This run uses the ASAP7 PDK with modified .lib files. The gates' delay, capacitance and power values were changed, so the results differ from those of the original ASAP7. The other PDK files (.lef, .gds, wire RC) are unchanged.

===== src/rtl/uart_baud_gen.sv =====
// rtl/uart_baud_gen.sv - fractional baud / oversample tick generator
//
// Derives a one-clock oversample tick (os_tick_o) and a one-clock baud tick
// (baud_tick_o, every OVERSAMPLE oversample ticks) from clk_i using an integer
// divisor plus an optional fractional accumulator.
//
// Optional feature macro: UART_BAUD_FRAC_EN
//   defined   - fractional accumulator/carry built, div_frac_i honoured
//   undefined - div_frac_i ignored, every period is exactly act_int clocks
//
// Ports:
//   clk_i        system clock
//   a_rst_n_i    asynchronous active-low reset
//   enable_i     run/stop; low holds counters at zero
//   div_int_i    integer divisor (clocks per oversample tick)
//   div_frac_i   fractional divisor (div_frac_i / 2^DIV_FRAC_WIDTH)
//   div_load_i   strobe capturing div_int_i/div_frac_i into the pending divisor
//   os_tick_o    one-clock pulse per oversample period
//   baud_tick_o  one-clock pulse per bit period, coincident with os_tick_o
//   cfg_err_o    sticky: last load was a divisor below 2 (clamped to 2)

module uart_baud_gen #(
    parameter int DIV_INT_WIDTH  = 16,
    parameter int DIV_FRAC_WIDTH = 4,
    parameter int OVERSAMPLE     = 16
) (
    input  logic                      clk_i,
    input  logic                      a_rst_n_i,
    input  logic                      enable_i,
    input  logic [DIV_INT_WIDTH-1:0]  div_int_i,
    input  logic [DIV_FRAC_WIDTH-1:0] div_frac_i,
    input  logic                      div_load_i,
    output logic                      os_tick_o,
    output logic                      baud_tick_o,
    output logic                      cfg_err_o
);

    localparam int PHASE_W = (OVERSAMPLE > 1) ? $clog2(OVERSAMPLE) : 1;
    localparam logic [DIV_INT_WIDTH-1:0] DIV_MIN    = DIV_INT_WIDTH'(2);
    localparam logic [PHASE_W-1:0]       PHASE_LAST = PHASE_W'(OVERSAMPLE - 1);

    logic [DIV_INT_WIDTH-1:0] act_int;
    logic [DIV_INT_WIDTH-1:0] pend_int;
    logic                     pend_vld;
    logic [DIV_INT_WIDTH-1:0] clk_cnt;
    logic [DIV_INT_WIDTH-1:0] cnt_last;
    logic [DIV_INT_WIDTH-1:0] ld_int;
    logic [PHASE_W-1:0]       phase;
    logic                     ld_bad;
    logic                     tick_now;

`ifdef UART_BAUD_FRAC_EN
    logic [DIV_FRAC_WIDTH-1:0] act_frac;
    logic [DIV_FRAC_WIDTH-1:0] pend_frac;
    logic [DIV_FRAC_WIDTH-1:0] frac_acc;
    logic [DIV_FRAC_WIDTH-1:0] ld_frac;
    logic                      carry;
`else
    logic unused_frac;
    assign unused_frac = ^div_frac_i;
`endif

    // Divisors below 2 would make back-to-back ticks; clamp to 2.0.
    assign ld_bad = (div_int_i < DIV_MIN);
    assign ld_int = ld_bad ? DIV_MIN : div_int_i;

`ifdef UART_BAUD_FRAC_EN
    assign ld_frac  = ld_bad ? '0 : div_frac_i;
    // A carry from the previous tick stretches this period by one clock.
    assign cnt_last = act_int - DIV_INT_WIDTH'(1) + DIV_INT_WIDTH'(carry);
`else
    assign cnt_last = act_int - DIV_INT_WIDTH'(1);
`endif

    // Evaluated only while enabled, so a tick due on the edge where enable
    // falls is dropped.
    assign tick_now = enable_i && (clk_cnt == cnt_last);

    always_ff @(posedge clk_i or negedge a_rst_n_i) begin
        if (!a_rst_n_i) begin
            act_int     <= DIV_MIN;
            pend_int    <= '0;
            pend_vld    <= 1'b0;
            clk_cnt     <= '0;
            phase       <= '0;
            os_tick_o   <= 1'b0;
            baud_tick_o <= 1'b0;
            cfg_err_o   <= 1'b0;
`ifdef UART_BAUD_FRAC_EN
            act_frac    <= '0;
            pend_frac   <= '0;
            frac_acc    <= '0;
            carry       <= 1'b0;
`endif
        end else begin
            os_tick_o   <= tick_now;
            baud_tick_o <= tick_now && (phase == PHASE_LAST);

            if (div_load_i) begin
                cfg_err_o <= ld_bad;
                pend_int  <= ld_int;
`ifdef UART_BAUD_FRAC_EN
                pend_frac <= ld_frac;
`endif
            end

            if (!enable_i) begin
                clk_cnt <= '0;
                phase   <= '0;
`ifdef UART_BAUD_FRAC_EN
                frac_acc <= '0;
                carry    <= 1'b0;
`endif
                // Stopped: nothing is in flight, so a new divisor goes live
                // straight away.
                if (div_load_i) begin
                    act_int  <= ld_int;
`ifdef UART_BAUD_FRAC_EN
                    act_frac <= ld_frac;
`endif
                    pend_vld <= 1'b0;
                end else if (pend_vld) begin
                    act_int  <= pend_int;
`ifdef UART_BAUD_FRAC_EN
                    act_frac <= pend_frac;
`endif
                    pend_vld <= 1'b0;
                end
            end else if (tick_now) begin
                clk_cnt <= '0;
                phase   <= (phase == PHASE_LAST) ? '0 : phase + PHASE_W'(1);
`ifdef UART_BAUD_FRAC_EN
                {carry, frac_acc} <= {1'b0, frac_acc} + {1'b0, act_frac};
`endif
                // Period boundary: swap in the divisor that was pending before
                // this edge; a load on this same edge waits for the next tick.
                if (pend_vld) begin
                    act_int  <= pend_int;
`ifdef UART_BAUD_FRAC_EN
                    act_frac <= pend_frac;
`endif
                end
                pend_vld <= div_load_i;
            end else begin
                clk_cnt <= clk_cnt + DIV_INT_WIDTH'(1);
                if (div_load_i) begin
                    pend_vld <= 1'b1;
                end
            end
        end
    end

endmodule


===== config.mk =====
export PLATFORM = asap7
export DESIGN_NAME = uart_baud_gen
export DESIGN_NICKNAME = d
export VERILOG_FILES = /design/src/rtl/uart_baud_gen.sv
export SDC_FILE = /design/constraint.sdc
export NUM_CORES = 1
export LEC_CHECK = 0
export ABC_AREA = 1
export BC_NLDM_LIB_FILES = /design/modified/asap7sc7p5t_AO_RVT_FF_nldm_211120.lib /design/modified/asap7sc7p5t_INVBUF_RVT_FF_nldm_220122.lib /design/modified/asap7sc7p5t_OA_RVT_FF_nldm_211120.lib /design/modified/asap7sc7p5t_SIMPLE_RVT_FF_nldm_211120.lib /design/modified/asap7sc7p5t_SEQ_RVT_FF_nldm_220123.lib
export BUFFER_PORTS_ARGS = -buffer_cell BUFx2_ASAP7_75t_R
export CAP_MARGIN = 25
export CORE_ASPECT_RATIO = 0.75
export CORE_MARGIN = 1
export CORE_UTILIZATION = 57
export CORNER = BC
export CTS_BUF_LIST = BUFx2_ASAP7_75t_R
export DETAILED_ROUTE_END_ITERATION = 10
export GPL_TIMING_DRIVEN = 1
export PLACE_DENSITY = 0.77
export SLEW_MARGIN = 20
export SYNTH_ARGS = -nofsm -noshare
export SYNTH_HDL_FRONTEND = slang
export SYNTH_SLANG_ARGS = --single-unit

===== constraint.sdc =====
# times in ps, capacitances in fF
create_clock -name clk_i -period 329 [get_ports clk_i]
set_input_delay 32.9 -clock clk_i [delete_from_list [all_inputs] [get_ports clk_i]]
set_output_delay 32.9 -clock clk_i [all_outputs]
set_load 5 [all_outputs]

===== asap7_excerpts/config.mk =====
# Excerpt of asap7/config.mk
# The design's config.mk overrides what is set with ?=.
export DONT_USE_CELLS          = *x1p*_ASAP7* *xp*_ASAP7*
export DONT_USE_CELLS          += SDF* ICG*
export MIN_ROUTING_LAYER       ?= M2
export MIN_CLK_ROUTING_LAYER   ?= M4
export MAX_ROUTING_LAYER       ?= M7

===== asap7_excerpts/tech.lef =====
# Excerpt of asap7/lef/asap7_tech_1x_201209.lef
LAYER M2
  TYPE ROUTING ;
  DIRECTION HORIZONTAL ;
  WIDTH 0.018 ;
  PITCH 0.045 0.036 ;
END M2
LAYER M3
  TYPE ROUTING ;
  DIRECTION VERTICAL ;
  PITCH 0.036 ;
  WIDTH 0.018 ;
END M3
LAYER M4
  TYPE ROUTING ;
  DIRECTION HORIZONTAL ;
  PITCH 0.048 ;
  WIDTH 0.024 ;
END M4
LAYER M5
  TYPE ROUTING ;
  DIRECTION VERTICAL ;
  PITCH 0.048 ;
  WIDTH 0.024 ;
END M5
LAYER M6
  TYPE ROUTING ;
  DIRECTION HORIZONTAL ;
  PITCH 0.064 ;
  WIDTH 0.032 ;
END M6
LAYER M7
  TYPE ROUTING ;
  DIRECTION VERTICAL ;
  PITCH 0.064 ;
  WIDTH 0.032 ;
  TYPE ROUTING ;
  DIRECTION VERTICAL ;
END M7
# Excerpt of asap7/lef/asap7sc7p5t_28_R_1x_220121a.lef
SITE asap7sc7p5t
  CLASS CORE ;
  SIZE 0.054 BY 0.270 ;
END asap7sc7p5t

===== asap7_excerpts/setRC.tcl =====
# Excerpt of asap7/setRC.tcl
# Resistance in kohm and capacitance in fF, per um of wire. Final timing uses extracted values instead.
set_layer_rc -layer M2 -resistance 4.62311E-02 -capacitance 1.84542E-01
set_layer_rc -layer M3 -resistance 3.63251E-02 -capacitance 1.53955E-01
set_layer_rc -layer M4 -resistance 2.03083E-02 -capacitance 1.89434E-01
set_layer_rc -layer M5 -resistance 1.93005E-02 -capacitance 1.71593E-01
set_layer_rc -layer M6 -resistance 1.18619E-02 -capacitance 1.76146E-01
set_layer_rc -layer M7 -resistance 1.25311E-02 -capacitance 1.47030E-01
set_wire_rc -signal -resistance 3.23151E-02 -capacitance 1.73323E-01
set_wire_rc -clock -resistance 5.13971E-02 -capacitance 1.44549E-01

===== asap7_excerpts/modified/cells.lib =====
/* Modified .lib (not the original ASAP7 values) */
/* An excerpt, not the whole library; the values are the modified ones that the flow read. It holds,
   for a selection of cell families, the type with the most instances after synthesis of run 1. It
   also covers part of the worst setup path after layout of run 1. Some of that path's arcs have
   their delay table, with only the index points near the path's slews and loads. Of an arc's
   conditions, only those that set its delay on the path are kept. Further tables are examples, with
   their first few index points only. All files have the units and conditions of the first.
   Everything else is left out. */
/* /design/modified/asap7sc7p5t_AO_RVT_FF_nldm_211120.lib (modified) */
library (asap7sc7p5t_AO_RVT_FF_nldm_211120) {
  delay_model : table_lookup;
  capacitive_load_unit (1,ff);
  leakage_power_unit : "1pW";
  time_unit : "1ps";
  voltage_unit : "1V";
  nom_voltage : 0.77;
  lu_table_template (delay_template_7x7_x1) {
    variable_1 : input_net_transition;
    variable_2 : total_output_net_capacitance;
  }
  cell (AO21x1_ASAP7_75t_R) {
    area : 0.08748;
    leakage_power () {
      value : 108.26;
    }
    pin (Y) {
      direction : output;
      function : "(A1 * A2) + (B)";
      max_capacitance : 46.08;
      timing () {
        related_pin : "A1";
        timing_sense : positive_unate;
        timing_type : combinational;
        cell_rise (delay_template_7x7_x1) {
          index_1 ("5, 10");
          index_2 ("0.72, 1.44, 2.88");
          values ( \
            "12.3055, 14.5756, 18.6417", \
            "13.1817, 15.4555, 19.5162" \
          );
        }
      }
    }
    pin (A1) {
      direction : input;
      capacitance : 0.576607;
    }
    pin (A2) {
      direction : input;
      capacitance : 0.589781;
    }
    pin (B) {
      direction : input;
      capacitance : 0.590051;
    }
  }
}
/* /design/modified/asap7sc7p5t_INVBUF_RVT_FF_nldm_220122.lib (modified) */
library (asap7sc7p5t_INVBUF_RVT_FF_nldm_211120) {
  lu_table_template (delay_template_7x7_x1) {
    variable_1 : input_net_transition;
    variable_2 : total_output_net_capacitance;
  }
  cell (BUFx2_ASAP7_75t_R) {
    area : 0.0729;
    leakage_power () {
      value : 115.682;
    }
    pin (Y) {
      direction : output;
      function : "A";
      max_capacitance : 92.16;
      timing () {
        related_pin : "A";
        timing_sense : positive_unate;
        timing_type : combinational;
        cell_rise (delay_template_7x7_x1) {
          index_1 ("5, 10, 20");
          index_2 ("1.44, 2.88, 5.76");
          values ( \
            "13.603, 16.0545, 20.4017", \
            "15.2375, 17.6828, 22.0326", \
            "18.1342, 20.5642, 24.903" \
          );
        }
      }
    }
    pin (A) {
      direction : input;
      capacitance : 0.577042;
    }
  }
  cell (INVx1_ASAP7_75t_R) {
    area : 0.04374;
    leakage_power () {
      value : 51.2074;
    }
    pin (Y) {
      direction : output;
      function : "!A";
      max_capacitance : 46.08;
      timing () {
        related_pin : "A";
        timing_sense : negative_unate;
        timing_type : combinational;
        cell_rise (delay_template_7x7_x1) {
          index_1 ("5, 10, 20");
          index_2 ("0.72, 1.44, 2.88");
          values ( \
            "5.66287, 7.81609, 12.0325", \
            "7.27438, 9.64965, 13.847", \
            "9.55497, 12.7101, 17.6817" \
          );
        }
      }
    }
    pin (A) {
      direction : input;
      capacitance : 0.854645;
    }
  }
}
/* /design/modified/asap7sc7p5t_OA_RVT_FF_nldm_211120.lib (modified) */
library (asap7sc7p5t_OA_RVT_FF_nldm_211120) {
  lu_table_template (delay_template_7x7_x1) {
    variable_1 : input_net_transition;
    variable_2 : total_output_net_capacitance;
  }
  cell (OA21x2_ASAP7_75t_R) {
    area : 0.10206;
    leakage_power () {
      value : 134.968;
    }
    pin (Y) {
      direction : output;
      function : "(A1 * B) + (A2 * B)";
      max_capacitance : 92.16;
      timing () {
        related_pin : "A1";
        timing_sense : positive_unate;
        timing_type : combinational;
        cell_rise (delay_template_7x7_x1) {
          index_1 ("5, 10");
          index_2 ("1.44, 2.88, 5.76");
          values ( \
            "13.7287, 15.95, 19.7548", \
            "15.0115, 17.2333, 21.0352" \
          );
        }
      }
    }
    pin (A1) {
      direction : input;
      capacitance : 0.735845;
    }
    pin (A2) {
      direction : input;
      capacitance : 0.771703;
    }
    pin (B) {
      direction : input;
      capacitance : 0.757222;
    }
  }
}
/* /design/modified/asap7sc7p5t_SIMPLE_RVT_FF_nldm_211120.lib (modified) */
library (asap7sc7p5t_SIMPLE_RVT_FF_nldm_250407) {
  lu_table_template (delay_template_7x7) {
    variable_1 : input_net_transition;
    variable_2 : total_output_net_capacitance;
  }
  power_lut_template (power_template_7x7) {
    variable_1 : input_transition_time;
    variable_2 : total_output_net_capacitance;
  }
  cell (AND2x2_ASAP7_75t_R) {
    area : 0.08748;
    cell_leakage_power : 123.376;
    leakage_power () {
      value : 123.376;
    }
    pin (Y) {
      direction : output;
      function : "(A * B)";
      max_capacitance : 92.16;
      timing () {
        related_pin : "A";
        timing_sense : positive_unate;
        timing_type : combinational;
        cell_rise (delay_template_7x7) {
          index_1 ("5, 10");
          index_2 ("1.44, 2.88");
          values ( \
            "13.1938, 15.453", \
            "14.0745, 16.3315" \
          );
        }
      }
    }
    pin (A) {
      direction : input;
      capacitance : 0.684288;
    }
    pin (B) {
      direction : input;
      capacitance : 0.698183;
    }
  }
  cell (NAND2x1_ASAP7_75t_R) {
    area : 0.08748;
    cell_leakage_power : 148.236;
    leakage_power () {
      value : 148.236;
    }
    pin (Y) {
      direction : output;
      function : "(!A) + (!B)";
      max_capacitance : 46.08;
    }
    pin (A) {
      direction : input;
      capacitance : 1.06819;
    }
    pin (B) {
      direction : input;
      capacitance : 1.06974;
    }
  }
  cell (NAND2x2_ASAP7_75t_R) {
    area : 0.1458;
    pin (Y) {
      direction : output;
      function : "(!A) + (!B)";
      max_capacitance : 92.16;
      timing () {
        related_pin : "A";
        timing_sense : negative_unate;
        timing_type : combinational;
        cell_fall (delay_template_7x7) {
          index_1 ("5, 10, 20, 40");
          index_2 ("5.76, 11.52, 23.04");
          values ( \
            "8.5946, 13.571, 23.4994", \
            "9.48617, 14.4867, 24.4208", \
            "10.9824, 16.175, 26.1435", \
            "13.1184, 19.046, 29.5121" \
          );
        }
      }
    }
    pin (A) {
      direction : input;
      capacitance : 2.0781;
    }
    pin (B) {
      direction : input;
      capacitance : 2.19954;
    }
  }
  cell (NOR2x1_ASAP7_75t_R) {
    area : 0.08748;
    cell_leakage_power : 46.7904;
    leakage_power () {
      value : 46.7904;
    }
    pin (Y) {
      direction : output;
      function : "(!A * !B)";
      max_capacitance : 46.08;
      timing () {
        related_pin : "B";
        timing_sense : negative_unate;
        timing_type : combinational;
        cell_rise (delay_template_7x7) {
          index_1 ("5, 10, 20, 40");
          index_2 ("0.72, 1.44, 2.88");
          values ( \
            "4.00194, 5.3167, 7.85247", \
            "4.925, 6.31817, 8.87462", \
            "6.10956, 7.97468, 10.9668", \
            "7.69656, 10.1209, 14.0279" \
          );
        }
      }
      internal_power () {
        related_pin : "B";
        rise_power (power_template_7x7) {
          index_1 ("5, 10");
          index_2 ("0.72, 1.44");
          values ( \
            "0.629399, 0.643945", \
            "0.613227, 0.62529" \
          );
        }
      }
    }
    pin (A) {
      direction : input;
      capacitance : 0.947813;
    }
    pin (B) {
      direction : input;
      capacitance : 0.960645;
    }
  }
  cell (NOR2x2_ASAP7_75t_R) {
    area : 0.1458;
    pin (Y) {
      direction : output;
      function : "(!A * !B)";
      max_capacitance : 92.16;
      timing () {
        related_pin : "B";
        timing_sense : negative_unate;
        timing_type : combinational;
        cell_rise (delay_template_7x7) {
          index_1 ("10, 20, 40, 80");
          index_2 ("1.44, 2.88, 5.76, 11.52, 23.04");
          values ( \
            "5.01183, 6.41827, 8.98075, 14.0068, 23.9678", \
            "6.20254, 8.06553, 11.0818, 16.1336, 26.1131", \
            "7.80034, 10.2154, 14.1638, 20.3094, 30.4435", \
            "9.8892, 13.0683, 18.2364, 26.3266, 38.7456" \
          );
        }
      }
    }
    pin (A) {
      direction : input;
      capacitance : 1.83423;
    }
    pin (B) {
      direction : input;
      capacitance : 1.93712;
    }
  }
  cell (NOR3x1_ASAP7_75t_R) {
    area : 0.16038;
    pin (Y) {
      direction : output;
      function : "(!A * !B * !C)";
      max_capacitance : 46.08;
      timing () {
        related_pin : "A";
        timing_sense : negative_unate;
        timing_type : combinational;
        cell_fall (delay_template_7x7) {
          index_1 ("10, 20, 40");
          index_2 ("0.72, 1.44");
          values ( \
            "5.41381, 6.68655", \
            "6.67845, 8.37172", \
            "8.41748, 10.5997" \
          );
        }
      }
    }
    pin (A) {
      direction : input;
      capacitance : 1.24865;
    }
    pin (B) {
      direction : input;
      capacitance : 1.21495;
    }
    pin (C) {
      direction : input;
      capacitance : 1.18076;
    }
  }
  cell (OR4x1_ASAP7_75t_R) {
    area : 0.10206;
    cell_leakage_power : 87.4113;
    leakage_power () {
      value : 87.4113;
    }
    pin (Y) {
      direction : output;
      function : "(A) + (B) + (C) + (D)";
      max_capacitance : 46.08;
      timing () {
        related_pin : "A";
        timing_sense : positive_unate;
        timing_type : combinational;
        cell_rise (delay_template_7x7) {
          index_1 ("5, 10, 20");
          index_2 ("0.72, 1.44, 2.88");
          values ( \
            "9.86772, 11.9051, 15.7262", \
            "11.2776, 13.3175, 17.1497", \
            "13.2212, 15.3017, 19.1665" \
          );
        }
      }
    }
    pin (A) {
      direction : input;
      capacitance : 0.617514;
    }
    pin (B) {
      direction : input;
      capacitance : 0.576826;
    }
    pin (C) {
      direction : input;
      capacitance : 0.575594;
    }
    pin (D) {
      direction : input;
      capacitance : 0.592616;
    }
  }
  cell (TIEHIx1_ASAP7_75t_R) {
    area : 0.04374;
    cell_leakage_power : 1.02917;
    leakage_power () {
      value : 1.02917;
    }
    pin (H) {
      direction : output;
      function : "1";
    }
  }
  cell (XOR2x2_ASAP7_75t_R) {
    area : 0.16038;
    cell_leakage_power : 208.19;
    leakage_power () {
      value : 208.19;
    }
    pin (Y) {
      direction : output;
      function : "(A * !B) + (!A * B)";
      max_capacitance : 92.16;
      timing () {
        related_pin : "A";
        timing_sense : negative_unate;
        timing_type : combinational;
        when : "B";
        cell_fall (delay_template_7x7) {
          index_1 ("5, 10");
          index_2 ("1.44, 2.88");
          values ( \
            "12.0605, 13.4143", \
            "12.9197, 14.2767" \
          );
        }
      }
      internal_power () {
        related_pin : "B";
        rise_power (power_template_7x7) {
          index_1 ("5, 10");
          index_2 ("1.44, 2.88, 5.76");
          values ( \
            "2.50726, 2.53344, 2.57665", \
            "2.48352, 2.51499, 2.54918" \
          );
        }
      }
    }
    pin (A) {
      direction : input;
      capacitance : 1.00578;
    }
    pin (B) {
      direction : input;
      capacitance : 1.09256;
    }
  }
}
/* /design/modified/asap7sc7p5t_SEQ_RVT_FF_nldm_220123.lib (modified) */
library (asap7sc7p5t_SEQ_RVT_FF_nldm_220123) {
  lu_table_template (delay_template_7x7) {
    variable_1 : input_net_transition;
    variable_2 : total_output_net_capacitance;
  }
  power_lut_template (passive_power_template_7x1) {
    variable_1 : input_transition_time;
  }
  cell (DFFASRHQNx1_ASAP7_75t_R) {
    area : 0.37908;
    leakage_power () {
      value : 362.275;
    }
    pin (QN) {
      direction : output;
      function : "IQN";
      max_capacitance : 46.08;
      timing () {
        related_pin : "CLK";
        timing_sense : non_unate;
        timing_type : rising_edge;
        cell_fall (delay_template_7x7) {
          index_1 ("20, 40");
          index_2 ("5.76, 11.52");
          values ( \
            "57.0862, 71.6868", \
            "60.9829, 75.5924" \
          );
        }
      }
    }
    pin (CLK) {
      direction : input;
      capacitance : 0.503152;
      internal_power () {
        when : "(!D * !RESETN * !SETN * !QN)";
        rise_power (passive_power_template_7x1) {
          index_1 ("5, 10, 20");
          values ( \
            "0.384675, 0.379109, 0.373718" \
          );
        }
      }
    }
    pin (D) {
      direction : input;
      capacitance : 0.623429;
    }
    pin (RESETN) {
      direction : input;
      capacitance : 0.802909;
    }
    pin (SETN) {
      direction : input;
      capacitance : 1.16446;
    }
    ff (IQN,IQNN) {
      clear : "!SETN";
      clocked_on : "CLK";
      next_state : "!D";
      preset : "!RESETN";
    }
  }
}

(results with the modified .lib)
Cells and area after synthesis of run 1, for the excerpt's cell types.
Instances and area: NOR2x1 (count 99, area 8.661 um^2); INVx1 (count 61, area 2.668 um^2); DFFASRHQNx1 (count 56, area 21.228 um^2); NOR3x1 (count 45, area 7.217 um^2); NAND2x1 (count 23, area 2.012 um^2); XOR2x2 (count 22, area 3.528 um^2); AO21x1 (count 21, area 1.837 um^2); AND2x2 (count 10, area 0.875 um^2); BUFx2 (count 9, area 0.656 um^2); NAND2x2 (count 6, area 0.875 um^2); NOR2x2 (count 4, area 0.583 um^2); OA21x2 (count 4, area 0.408 um^2); OR4x1 (count 3, area 0.306 um^2); TIEHIx1 (count 1, area 0.044 um^2); types not in the excerpt (13) (count 46, area 6.196 um^2); total (count 410, area 57.095 um^2).

Slew, load and delay along the final worst setup path of run 1. Loads are pin plus wire capacitance. Wire resistance can move a delay away from a plain table lookup.

Path kind: flip-flop to flip-flop. Launch clock arrival: 44.9 ps.

Arc by arc: DFFASRHQNx1 (arc CLK to QN, transitions rise to fall, wire delay to the input 0.0 ps, input transition 34.6 ps, fanout 4, output load 6.68 fF, arc delay 61.4 ps); NAND2x2 (arc B to Y, transitions fall to rise, wire delay to the input 1.4 ps, input transition 44.8 ps, fanout 4, output load 6.76 fF, arc delay 21.4 ps); NOR2x2 (arc B to Y, transitions rise to fall, wire delay to the input 0.5 ps, input transition 27.1 ps, fanout 3, output load 4.61 fF, arc delay 10.1 ps); NAND2x2 (arc A to Y, transitions fall to rise, wire delay to the input 0.5 ps, input transition 14.6 ps, fanout 3, output load 4.07 fF, arc delay 12.2 ps); NOR3x1 (arc A to Y, transitions rise to fall, wire delay to the input 0.4 ps, input transition 15.8 ps, fanout 1, output load 1.19 fF, arc delay 7.1 ps); XOR2x2 (arc A to Y, transitions fall to rise, wire delay to the input 0.1 ps, input transition 10.9 ps, fanout 3, output load 2.97 fF, arc delay 17.4 ps); XOR2x2 (arc A to Y, transitions rise to fall, wire delay to the input 0.4 ps, input transition 9.0 ps, fanout 1, output load 1.01 fF, arc delay 12.3 ps); NOR2x1 (arc B to Y, transitions fall to rise, wire delay to the input 0.1 ps, input transition 4.8 ps, fanout 1, output load 2.20 fF, arc delay 6.5 ps); NAND2x2 (arc A to Y, transitions rise to fall, wire delay to the input 0.2 ps, input transition 11.1 ps, fanout 5, output load 7.13 fF, arc delay 10.2 ps); NOR2x2 (arc B to Y, transitions fall to rise, wire delay to the input 1.0 ps, input transition 18.5 ps, fanout 3, output load 4.26 fF, arc delay 9.1 ps); NOR2x2 (arc B to Y, transitions rise to fall, wire delay to the input 0.3 ps, input transition 12.6 ps, fanout 21, output load 29.34 fF, arc delay 20.7 ps); NOR2x2 (arc B to Y, transitions fall to rise, wire delay to the input 6.0 ps, input transition 62.0 ps, fanout 16, output load 17.56 fF, arc delay 27.7 ps); NOR2x1 (arc B to Y, transitions rise to fall, wire delay to the input 5.1 ps, input transition 48.8 ps, fanout 1, output load 1.02 fF, arc delay 8.9 ps); NOR2x1 (arc B to Y, transitions fall to rise, wire delay to the input 0.1 ps, input transition 10.3 ps, fanout 1, output load 0.82 fF, arc delay 5.1 ps).

Arrival time: 291.4 ps. Data required time: 363.1 ps. Slack: 71.7 ps.

(results with the modified .lib)
==> results of run 1 <==
==> sequential cells by signal, indices dropped and copies added (netlist names) <==
register	flops
cfg_err_o	1
phase	4
pend_vld	1
baud_tick_o	1
clk_cnt	16
os_tick_o	1
pend_int	16
act_int	16
==> timing repair <==
item | in CTS | in global routing
endpoints found under the hold margin | 13 | 1
hold buffers | 13 | 1
setup buffers | 0 | 0
setup endpoints to repair | 0 | 0
==> stage by stage <==
step                      cell area [sq um]  hold WS [ps]  worst slack (ps)
final                                 63.41         4.935             71.70
after CTS                             63.34        0.3670             72.70
after floorplan                       59.50         8.656             114.1
after global routing                  63.41        0.2485             61.41
after detailed placement              61.97         36.83             79.04
after global placement                61.97         36.69             82.50
==> metal layers <==
layer	up-vias	routed length (um)	global-route usage
M1	1396	-	-
M2	1953	377	0.2035
M3	161	459	0.1698
M4	29	75	0.02036
M5	0	28	0.02595
M6	0	0	0
M7	-	0	0
==> placed cells by master (no fill, tap or decap), types with 4 or more instances in the layout <==
cell	synthesis	layout
NOR2x1_ASAP7_75t_R	99	99
INVx1_ASAP7_75t_R	61	61
DFFASRHQNx1_ASAP7_75t_R	56	56
TIEHIx1_ASAP7_75t_R	1	56
NOR3x1_ASAP7_75t_R	45	45
BUFx2_ASAP7_75t_R	9	41
NAND2x1_ASAP7_75t_R	23	23
XOR2x2_ASAP7_75t_R	22	22
AO21x1_ASAP7_75t_R	21	21
AO32x1_ASAP7_75t_R	14	14
AND2x2_ASAP7_75t_R	10	10
XNOR2x2_ASAP7_75t_R	9	9
NAND2x2_ASAP7_75t_R	6	6
NAND3x1_ASAP7_75t_R	5	5
NOR2x2_ASAP7_75t_R	4	4
OA21x2_ASAP7_75t_R	4	4
==> final timing paths <==
path	slack, ps	to
max	72	act_int[4]
min	5	os_tick_o
max reg2reg	72	act_int[4]
min reg2reg	38	baud_tick_o
max in group asynchronous	241	clk_cnt[7]
min in group asynchronous	9	pend_int[15]
==> cell families (layout without fill, tap and decap cells) <==
family,after synthesis,after routing
AO/OA/AOI/OAI,43,43
XOR/XNOR,34,34
buffers and inverters,76,108
flip-flops,56,56
other,1,56
AND/OR/NAND/NOR,200,200
==> area by class of cell <==
class	count	area share
flip-flops and latches	56	0.3348
tie cells	56	0.03863
clock buffers	5	0.005748
multi-input cells	277	0.5020
well taps	62	0.02851
repair buffers	39	0.04553
inverters	63	0.04392
clock inverters	1	0.0009198
==> power breakdown <==
group,internal (W),switching (W)
logic,0.000158,0.000124
registers,0.000242,0.0000274
clock network,0.0000375,0.0000760
==> flow_metrics.py, run 1 <==
metrics = {
    "status": {
        "run_status": "finished clean",
    },
    "clocking": {
        "clkLatencyLatePin_ps": 46,
        "cts.repair.resized": 0,
        "cts_tree": "built",
        "clock-sinks": 56,
        "ctsHtreeMaxLevel": 2,
        "cts.path.max_buffers": 2,
        "cts_inserted_buffers": 5,
        "clkTransAtPathRegs_ps": 35,
        "cts_root_buf": "BUFx2_ASAP7_75t_R",
    },
    "logic_synthesis": {
        "synth.top_cells.by_area": "DFFASRHQNx1_ASAP7_75t_R 37%, NOR2x1_ASAP7_75t_R 15%, NOR3x1_ASAP7_75t_R 13%",
        "avgSynthCellArea_sq_um": 0.1393,
        "synth_seq_area_share": 0.3718,
        "synth-compound-area-share": 0.07610,
        "post_synth_fa_ha_maj_area_fraction": 0,
        "synth_async_sr_flop_share": 1.000,
        "synthesized_area_sq_um": 57.10,
        "synth_top_cell_area_share": 0.3718,
        "netlist-cell-type-count": 27,
        "ys_warn_count": 1,
        "dominantRegCellSynth": "DFFASRHQNx1_ASAP7_75t_R",
        "synth_top_area_cell": "DFFASRHQNx1_ASAP7_75t_R",
        "synth_xor_area_frac": 0.09627,
        "commonest_cells_post_synth": "99 x NOR2x1_ASAP7_75t_R, 61 x INVx1_ASAP7_75t_R, 56 x DFFASRHQNx1_ASAP7_75t_R",
        "synth_comb_area_leader": "simple AND/OR/NAND/NOR gates",
        "synthMostInstantiatedCell": "NOR2x1_ASAP7_75t_R",
        "ys_ff_latch": 56,
        "synthesis.instances": 410,
        "synth_simple_gate_area_frac": 0.3851,
    },
    "finish": {
        "final_net_count": 522,
        "layoutNonFillerInstCount": 559,
        "final_core_util": 0.6586,
        "synth_to_final_area_change_pct": 11.06,
        "layout.area.seq_sq_um": 21.23,
        "multi_input_comb_area_sq_um": 31.83,
        "antenna-diode-count": 0,
        "fillerInstances": 505,
        "layout-drive-gt1-share": 0.2072,
    },
    "power": {
        "total_power_w": 0.0006651,
        "vdd_drop_max_mv": 2.990,
        "cell_leakage_power_nw": 42.03,
        "p_per_area_nw_per_um2": 10490,
    },
    "timing": {
        "max_freq_mhz": 3886,
        "rsz0062_at_grt": "false",
        "final.period_utilization": 0.7821,
        "max_slew.worst_pin.slew_ps": 158.7,
        "slew_headroom": 0.5040,
        "setup_tns_ps": 0,
        "setup_viol_count_final": 0,
        "finalWorstPathRequiredPeriod_ps": 257.3,
        "hold_viol": 0,
        "clock-skew-final_ps": 4.681,
        "final_max_slew_viol_count": 0,
    },
    "global_route": {
        "largest_net_degree_at_the_start_of_global_routing": 45,
        "gr-usage-all-layers": 0.08576,
        "globalRouteOverflowTotal": 0,
        "grt_pass1_vias": 3398,
        "grt_first_pass_wirelength_um": 1564,
    },
    "placed_design": {
        "buffer_ports.inserted": 22,
        "finalWeightedCongestion": 0.5448,
        "hpwlAfterDp_um": 724.8,
        "place.detailed.instances": 539,
    },
    "drt": {
        "drt_iter0_drc": 94,
        "avgViaCountPerCell": 6.331,
        "detail_route.first_pass.iterations": 4,
        "count_of_antenna_violating_nets_left_after_detailed_routing": 0,
        "routedWlPerCell_um": 1.682,
        "vias": 3539,
        "drt_drc_violations_left": 0,
        "routed_wirelength_um": 940,
    },
    "floorplan": {
        "floorplan.die.height_um": 10.67,
        "core_sq_um": 96.27,
        "rows": 31,
        "design.portCount": 27,
        "fp.dieArea_sq_um": 144.6,
        "floorplan.initialDensity": 0.5931,
        "die-width_um": 13.56,
    },
    "critical_path": {
        "timing.critical_path.from": "act_int[0]",
        "path_max_fanout": 21,
        "cp.depth": 13,
        "crit_path_max_incr_delay_ps": 61,
        "timing.rr.start": "act_int[0]",
        "worstPathArrival_ps": 291,
        "worst-r2r-cell-count": 13,
        "cp_data_required_time_ps": 363,
        "criticalPathCategory": "reg2reg",
        "start_kind": "flip-flop",
        "crit_slowest_cell": "DFFASRHQNx1_ASAP7_75t_R",
        "cpMostUsedCell": "NOR2x2_ASAP7_75t_R",
        "critical_path.cell_chain": "NAND2x2 -> NOR2x2 -> NAND2x2 -> NOR3x1 -> XOR2x2 -> XOR2x2 -> NOR2x1 -> NAND2x2 -> NOR2x2 -> NOR2x2 -> NOR2x2 -> NOR2x1 -> NOR2x1",
        "critical_path.top_delay_family": "simple AND/OR/NAND/NOR gates",
        "timing.critical_path.buf_inv": 0,
        "endpoint_kind": "flip-flop",
    },
    "run": {
        "drv.max_cap_violation_count": 0,
    },
    "worst_hold_path": {
        "worst_hold_path.num_cells": 2,
        "min_path_type": "in2reg",
        "hold_path_startpoint": "enable_i",
    },
}
Note: power is estimated with default switching activity, not from simulation.
==> run 2, diff against run 1 <==
- clock period: 329 -> 268 ps (I/O delays scaled with it)
(results with the modified .lib)
==> flow_metrics.py, run 2 (synthesis gave the netlist of run 1 again) <==
metrics = {
    "placed_design": {
        "finalWeightedCongestion": 0.5535,
        "hpwlAfterDp_um": 703.7,
        "place.detailed.instances": 540,
        "buffer_ports.inserted": 22,
    },
    "floorplan": {
        "core_sq_um": 96.27,
        "die-width_um": 13.56,
        "design.portCount": 27,
        "floorplan.initialDensity": 0.5931,
        "fp.dieArea_sq_um": 144.6,
        "floorplan.die.height_um": 10.67,
        "rows": 31,
    },
    "power": {
        "comb_power_share": 0.419,
        "total_power_w": 0.0008363,
        "netSwitchingPower_w": 0.0002848,
        "vdd_drop_max_mv": 4.406,
        "internal_power_w": 0.0005514,
        "switching_share": 0.3406,
        "sequential_group_share_of_total_power": 0.394,
        "clockPowerShare": 0.187,
        "p_per_area_nw_per_um2": 13040,
        "cell_leakage_power_nw": 42.69,
    },
    "critical_path": {
        "criticalPathCategory": "reg2reg",
        "crit_slowest_cell": "DFFASRHQNx1_ASAP7_75t_R",
        "cp_data_required_time_ps": 303,
        "worstPathArrival_ps": 284,
        "path_max_fanout": 12,
        "timing.critical_path.buf_inv": 1,
        "critical_path.cell_chain": "NAND2x2 -> NOR2x1 -> NAND2x2 -> NOR3x1 -> XOR2x2 -> XOR2x2 -> NOR2x1 -> NAND2x2 -> NOR2x2 -> NOR2x2 -> BUFx6f -> NOR3x1 -> NOR2x1",
        "endpoint_kind": "flip-flop",
        "crit_path_max_incr_delay_ps": 59,
        "critical_path.top_delay_family": "simple AND/OR/NAND/NOR gates",
        "start_kind": "flip-flop",
    },
    "drt": {
        "avgViaCountPerCell": 6.252,
        "drt_drc_violations_left": 0,
        "drt_iter0_drc": 67,
        "vias": 3545,
        "routedWlPerCell_um": 1.596,
        "detail_route.first_pass.iterations": 4,
        "count_of_antenna_violating_nets_left_after_detailed_routing": 0,
        "routed_wirelength_um": 905,
    },
    "finish": {
        "synth_to_final_area_change_pct": 12.28,
        "fillerInstances": 486,
        "antenna-diode-count": 0,
        "largestRegisters": "act_int: 16 flops, clk_cnt: 16 flops, pend_int: 16 flops",
        "layout-drive-gt1-share": 0.2178,
        "layoutNonFillerInstCount": 567,
        "multi_input_comb_area_sq_um": 31.83,
        "layout.area.seq_sq_um": 21.23,
        "final_net_count": 528,
        "final_common_cell": "NOR2x1_ASAP7_75t_R",
        "most-common-layout-cells": "99 x NOR2x1_ASAP7_75t_R, 62 x INVx1_ASAP7_75t_R, 56 x DFFASRHQNx1_ASAP7_75t_R, 56 x TIEHIx1_ASAP7_75t_R, 47 x BUFx2_ASAP7_75t_R",
    },
    "timing": {
        "rsz0062_at_grt": "false",
        "final.period_utilization": 0.9302,
        "finalWorstPathRequiredPeriod_ps": 249.3,
        "max_freq_mhz": 4011,
        "setup_viol_count_final": 0,
        "max_slew.worst_pin.slew_ps": 108.2,
        "slew_headroom": 0.6620,
        "final_max_slew_viol_count": 0,
        "clock-skew-final_ps": 5.146,
        "hold_viol": 0,
        "setup_tns_ps": 0,
    },
    "global_route": {
        "grt_first_pass_wirelength_um": 1533,
        "globalRouteOverflowTotal": 0,
        "gr-usage-all-layers": 0.08308,
        "grt_pass1_vias": 3443,
        "largest_net_degree_at_the_start_of_global_routing": 44,
    },
    "clocking": {
        "clkLatencyLatePin_ps": 47,
        "cts_inserted_buffers": 5,
        "cts_root_buf": "BUFx2_ASAP7_75t_R",
        "cts.path.max_buffers": 2,
        "cts.repair.resized": 0,
        "cts_tree": "built",
        "clkTransAtPathRegs_ps": 38,
        "ctsHtreeMaxLevel": 2,
        "clock-sinks": 56,
    },
    "run": {
        "drv.max_cap_violation_count": 0,
    },
    "worst_hold_path": {
        "min_path_type": "in2reg",
    },
    "status": {
        "run_status": "finished clean",
    },
}
## run 2: cell count changes in the layout (fill, tap and decap cells not counted)
cell / before / now
BUFx2_ASAP7_75t_R: 41 / 47
BUFx6f_ASAP7_75t_R: 0 / 2
BUFx3_ASAP7_75t_R: 3 / 2
INVx1_ASAP7_75t_R: 61 / 62
INVx2_ASAP7_75t_R: 3 / 2
INVx3_ASAP7_75t_R: 0 / 1
## run 2: repair_timing
action,CTS,global route
endpoints found under the setup margin,0,0
hold buffers,18,1
setup buffers,0,0
hold endpoints to repair,43,3
## run 2: tightest hold or removal path, cell delays in order
cell and delay [ps]:
BUFx2_ASAP7_75t_R 11, BUFx2_ASAP7_75t_R 14, AO21x1_ASAP7_75t_R 15
## run 2: final timing paths
path	from	to	slack, ps	cells after the start
max	act_int[4]	act_int[12]	19	13
min	div_int_i[4]	pend_int[4]	5	3
max reg2reg	act_int[4]	act_int[12]	19	13
min reg2reg	phase[3]	baud_tick_o	39	1
max in group asynchronous	a_rst_n_i	clk_cnt[4]	188	4
min in group asynchronous	a_rst_n_i	cfg_err_o	12	3
## run 2: area by class of cell
type                    instances  area share
tie cells                      56     0.03821
well taps                      62     0.02820
clock inverters                 2    0.001819
inverters                      63     0.04344
clock buffers                   6    0.006823
flip-flops and latches         56      0.3311
repair buffers                 45     0.05390
multi-input cells             277      0.4965
## run 2: stage by stage
step	setup WS, ps	instance area, sq um	util	hold slack (ps)
after floorplan	53.13	59.50	-	2.556
after global placement	27.82	62.17	0.6458	36.66
after detailed placement	26.31	62.17	0.6458	37.18
after CTS	20.72	64.04	0.6652	1.365
after global routing	11.32	64.11	0.6659	0.2914
final	18.71	64.11	0.6659	4.918
## run 2: power groups by stage
stage / Combinational, W / Clock (W) / Sequential, W
6_report: 0.000350 / 0.000156 / 0.000330
5_1_grt: 0.000362 / 0.000168 / 0.000332
4_1_cts: 0.000350 / 0.000160 / 0.000330
3_5_place_dp: 0.000339 / 0 / 0.000338
3_3_place_gp: 0.000337 / 0 / 0.000338
2_1_floorplan: 0.000311 / 0 / 0.000334
## run 2: routing by layer
metal,up-vias,GRT usage,part of all wire,wire length [um]
M1,1410,-,-,-
M2,1961,0.2123,0.43,389
M3,152,0.1543,0.46,416
M4,22,0.01841,0.080,72
M5,0,0.02327,0.030,27
M6,0,0,0,0
M7,-,0,0,0
==> run 3, diff against run 2 <==
- ABC_AREA: 1 -> default
- CORE_UTILIZATION: 57 -> 29
- PLACE_DENSITY: 0.77 -> default
(results with the modified .lib)
==> flow_metrics.py, run 3 <==
metrics = {
    "logic_synthesis": {
        "ys_warn_count": 1,
        "synth.top_cells.by_area": "DFFASRHQNx1_ASAP7_75t_R 45%, OA22x2_ASAP7_75t_R 5.0%, OAI22x1_ASAP7_75t_R 5.0%",
        "commonest_cells_post_synth": "56 x DFFASRHQNx1_ASAP7_75t_R, 27 x INVx1_ASAP7_75t_R, 22 x AND3x1_ASAP7_75t_R, 22 x NOR2x1_ASAP7_75t_R, 18 x AO21x1_ASAP7_75t_R",
        "synth_xor_area_frac": 0.08915,
        "synth_simple_gate_area_frac": 0.2117,
        "netlist-cell-type-count": 32,
        "dominantRegCellSynth": "DFFASRHQNx1_ASAP7_75t_R",
        "synth_async_sr_flop_share": 1.000,
        "synth_seq_area_share": 0.4539,
        "synth_top_area_cell": "DFFASRHQNx1_ASAP7_75t_R",
        "synth_top_cell_area_share": 0.4539,
        "synthMostInstantiatedCell": "DFFASRHQNx1_ASAP7_75t_R",
        "synthesis.instances": 302,
        "synthesized_area_sq_um": 46.77,
        "synth-compound-area-share": 0.1817,
        "ys_ff_latch": 56,
        "avgSynthCellArea_sq_um": 0.1549,
        "synth_comb_area_leader": "simple AND/OR/NAND/NOR gates",
        "post_synth_fa_ha_maj_area_fraction": 0,
    },
    "critical_path": {
        "start_kind": "flip-flop",
        "worstPathArrival_ps": 299,
        "cpMostUsedCell": "AND5x1_ASAP7_75t_R",
        "endpoint_kind": "flip-flop",
        "path_max_fanout": 18,
        "timing.critical_path.buf_inv": 1,
        "criticalPathCategory": "reg2reg",
        "crit_slowest_cell": "DFFASRHQNx1_ASAP7_75t_R",
        "cp_data_required_time_ps": 304,
        "timing.rr.start": "act_int[4]",
        "worst-r2r-cell-count": 8,
        "critical_path.top_delay_family": "simple AND/OR/NAND/NOR gates",
        "worst_r2r_endpoint": "act_int[9]",
        "r2r_slack_ps": 5,
        "crit_path_max_incr_delay_ps": 49,
        "critical_path.cell_chain": "AND5x2 -> AND5x1 -> XNOR2x2 -> AND5x1 -> AND4x1 -> NOR2x1 -> BUFx6f -> OAI22x1",
    },
    "timing": {
        "rsz0062_at_grt": "false",
        "finalWorstSetupSlack_ps": 5.035,
        "final_max_slew_viol_count": 0,
        "final.hold.worst_slack_ps": 1.427,
        "clock-skew-final_ps": 6.003,
        "max_freq_mhz": 3803,
        "setup_viol_count_final": 0,
        "setup_tns_ps": 0,
        "hold_viol": 0,
        "max_slew.worst_pin.slew_ps": 144.4,
        "slew_headroom": 0.5487,
        "final.period_utilization": 0.9812,
        "finalWorstPathRequiredPeriod_ps": 263.0,
    },
    "clocking": {
        "clkLatencyLatePin_ps": 50,
        "postCtsSetupBuffers": 0,
        "clkTransAtPathRegs_ps": 43,
        "cts.path.max_buffers": 2,
        "ctsHtreeMaxLevel": 2,
        "cts_tree": "built",
        "clock-sinks": 56,
        "cts_root_buf": "BUFx2_ASAP7_75t_R",
        "cts_inserted_buffers": 5,
    },
    "drt": {
        "vias": 3244,
        "count_of_antenna_violating_nets_left_after_detailed_routing": 0,
        "drt_drc_violations_left": 0,
        "routed_wirelength_um": 872,
        "detail_route.first_pass.iterations": 3,
        "drt_iter0_drc": 135,
        "routedWlPerCell_um": 1.737,
        "avgViaCountPerCell": 6.462,
    },
    "finish": {
        "antenna-diode-count": 0,
        "final_common_cell": "BUFx2_ASAP7_75t_R",
        "most-common-layout-cells": "57 x BUFx2_ASAP7_75t_R, 56 x DFFASRHQNx1_ASAP7_75t_R, 56 x TIEHIx1_ASAP7_75t_R",
        "largestRegisters": "act_int: 16 flops, clk_cnt: 16 flops, pend_int: 16 flops",
        "multi_input_comb_area_sq_um": 22.57,
        "final_net_count": 445,
        "layout.area.seq_sq_um": 21.23,
        "layout-drive-gt1-share": 0.3649,
        "fillerInstances": 729,
        "synth_to_final_area_change_pct": 20.45,
        "post-route-cell-area_sq_um": 56.34,
    },
    "run": {
        "drv.max_cap_violation_count": 0,
    },
    "global_route": {
        "largest_net_degree_at_the_start_of_global_routing": 36,
        "grt_first_pass_wirelength_um": 1415,
        "grt_pass1_vias": 2904,
        "globalRouteOverflowTotal": 0,
        "gr-usage-all-layers": 0.05028,
    },
    "placed_design": {
        "placedInstanceArea_sq_um": 53.55,
        "buffer_ports.inserted": 22,
        "finalWeightedCongestion": 0.5231,
        "place_worst_setup_slack_ps": 12.33,
        "hpwlAfterDp_um": 620.3,
    },
    "power": {
        "cell_leakage_power_nw": 38.08,
        "p_per_area_nw_per_um2": 13650,
        "vdd_drop_max_mv": 3.120,
    },
    "floorplan": {
        "fp.dieArea_sq_um": 216.6,
        "die-width_um": 16.66,
        "floorplan.initialDensity": 0.2959,
        "floorplan.die.height_um": 13.00,
        "core_sq_um": 158.0,
        "rows": 40,
        "design.portCount": 27,
    },
    "worst_hold_path": {
        "min_path_type": "in2async",
    },
    "status": {
        "run_status": "finished clean",
    },
}
run 3: cell families (layout without fill, tap and decap cells):
kind of cell / count (synthesis) / count (layout)
AND/OR/NAND/NOR: 104 / 104
XOR/XNOR: 26 / 26
other: 1 / 56
buffers and inverters: 45 / 110
flip-flops: 56 / 56
AO/OA/AOI/OAI: 70 / 70
run 3: where the power goes:
part           switching (W)  total, W  internal (W)
combinational       0.000102  0.000285      0.000183
sequential         0.0000300  0.000320      0.000290
clock               0.000111  0.000163     0.0000526
total               0.000243  0.000769      0.000526
run 3: per-layer routing:
metal / routed length [um] / part of all wire / GRT usage / up-vias
M1: - / - / - / 1226
M2: 404 / 0.46 / 0.1352 / 1859
M3: 386 / 0.44 / 0.08668 / 145
M4: 69 / 0.079 / 0.01616 / 14
M5: 11 / 0.013 / 0.008906 / 0
M6: 0 / 0 / 0 / 0
M7: 0 / 0 / 0 / -
run 3: layout make-up:
class | count | area share
Tie cell | 56 | 0.04348
Sequential cell | 56 | 0.3768
Clock inverter | 3 | 0.004141
Multi-Input combinational cell | 200 | 0.4006
Clock buffer | 5 | 0.006470
Timing Repair Buffer | 75 | 0.1061
Inverter | 27 | 0.02096
Tap cell | 80 | 0.04141
run 3: worst max path at each step:
stage,from,slack (ps),to,cells past startpoint
3_5_place_dp,act_int[4],12,phase[2],8
4_1_cts,act_int[4],9,act_int[5],8
6_report,act_int[4],5,act_int[9],8
5_1_grt,act_int[0],0.3,act_int[9],8
2_1_floorplan,clk_cnt[0],4,clk_cnt[15],8
3_3_place_gp,act_int[0],15,phase[2],8
run 3: per-stage QoR:
step / utilization / power (W) / cells
floorplan: - / 0.0005510 / 357
global placement: 0.3388 / 0.0005951 / 464
detailed placement: 0.3388 / 0.0005980 / 464
CTS: 0.3509 / 0.0007663 / 490
global route: 0.3565 / 0.0007946 / 502
finish: 0.3565 / 0.0007690 / 502
run 3: repair_timing:
| item | CTS | global route |
|---|---|---|
| hold buffers | 18 | 12 |
| endpoints found under the hold margin | 35 | 12 |
| resized for setup | 0 | 0 |
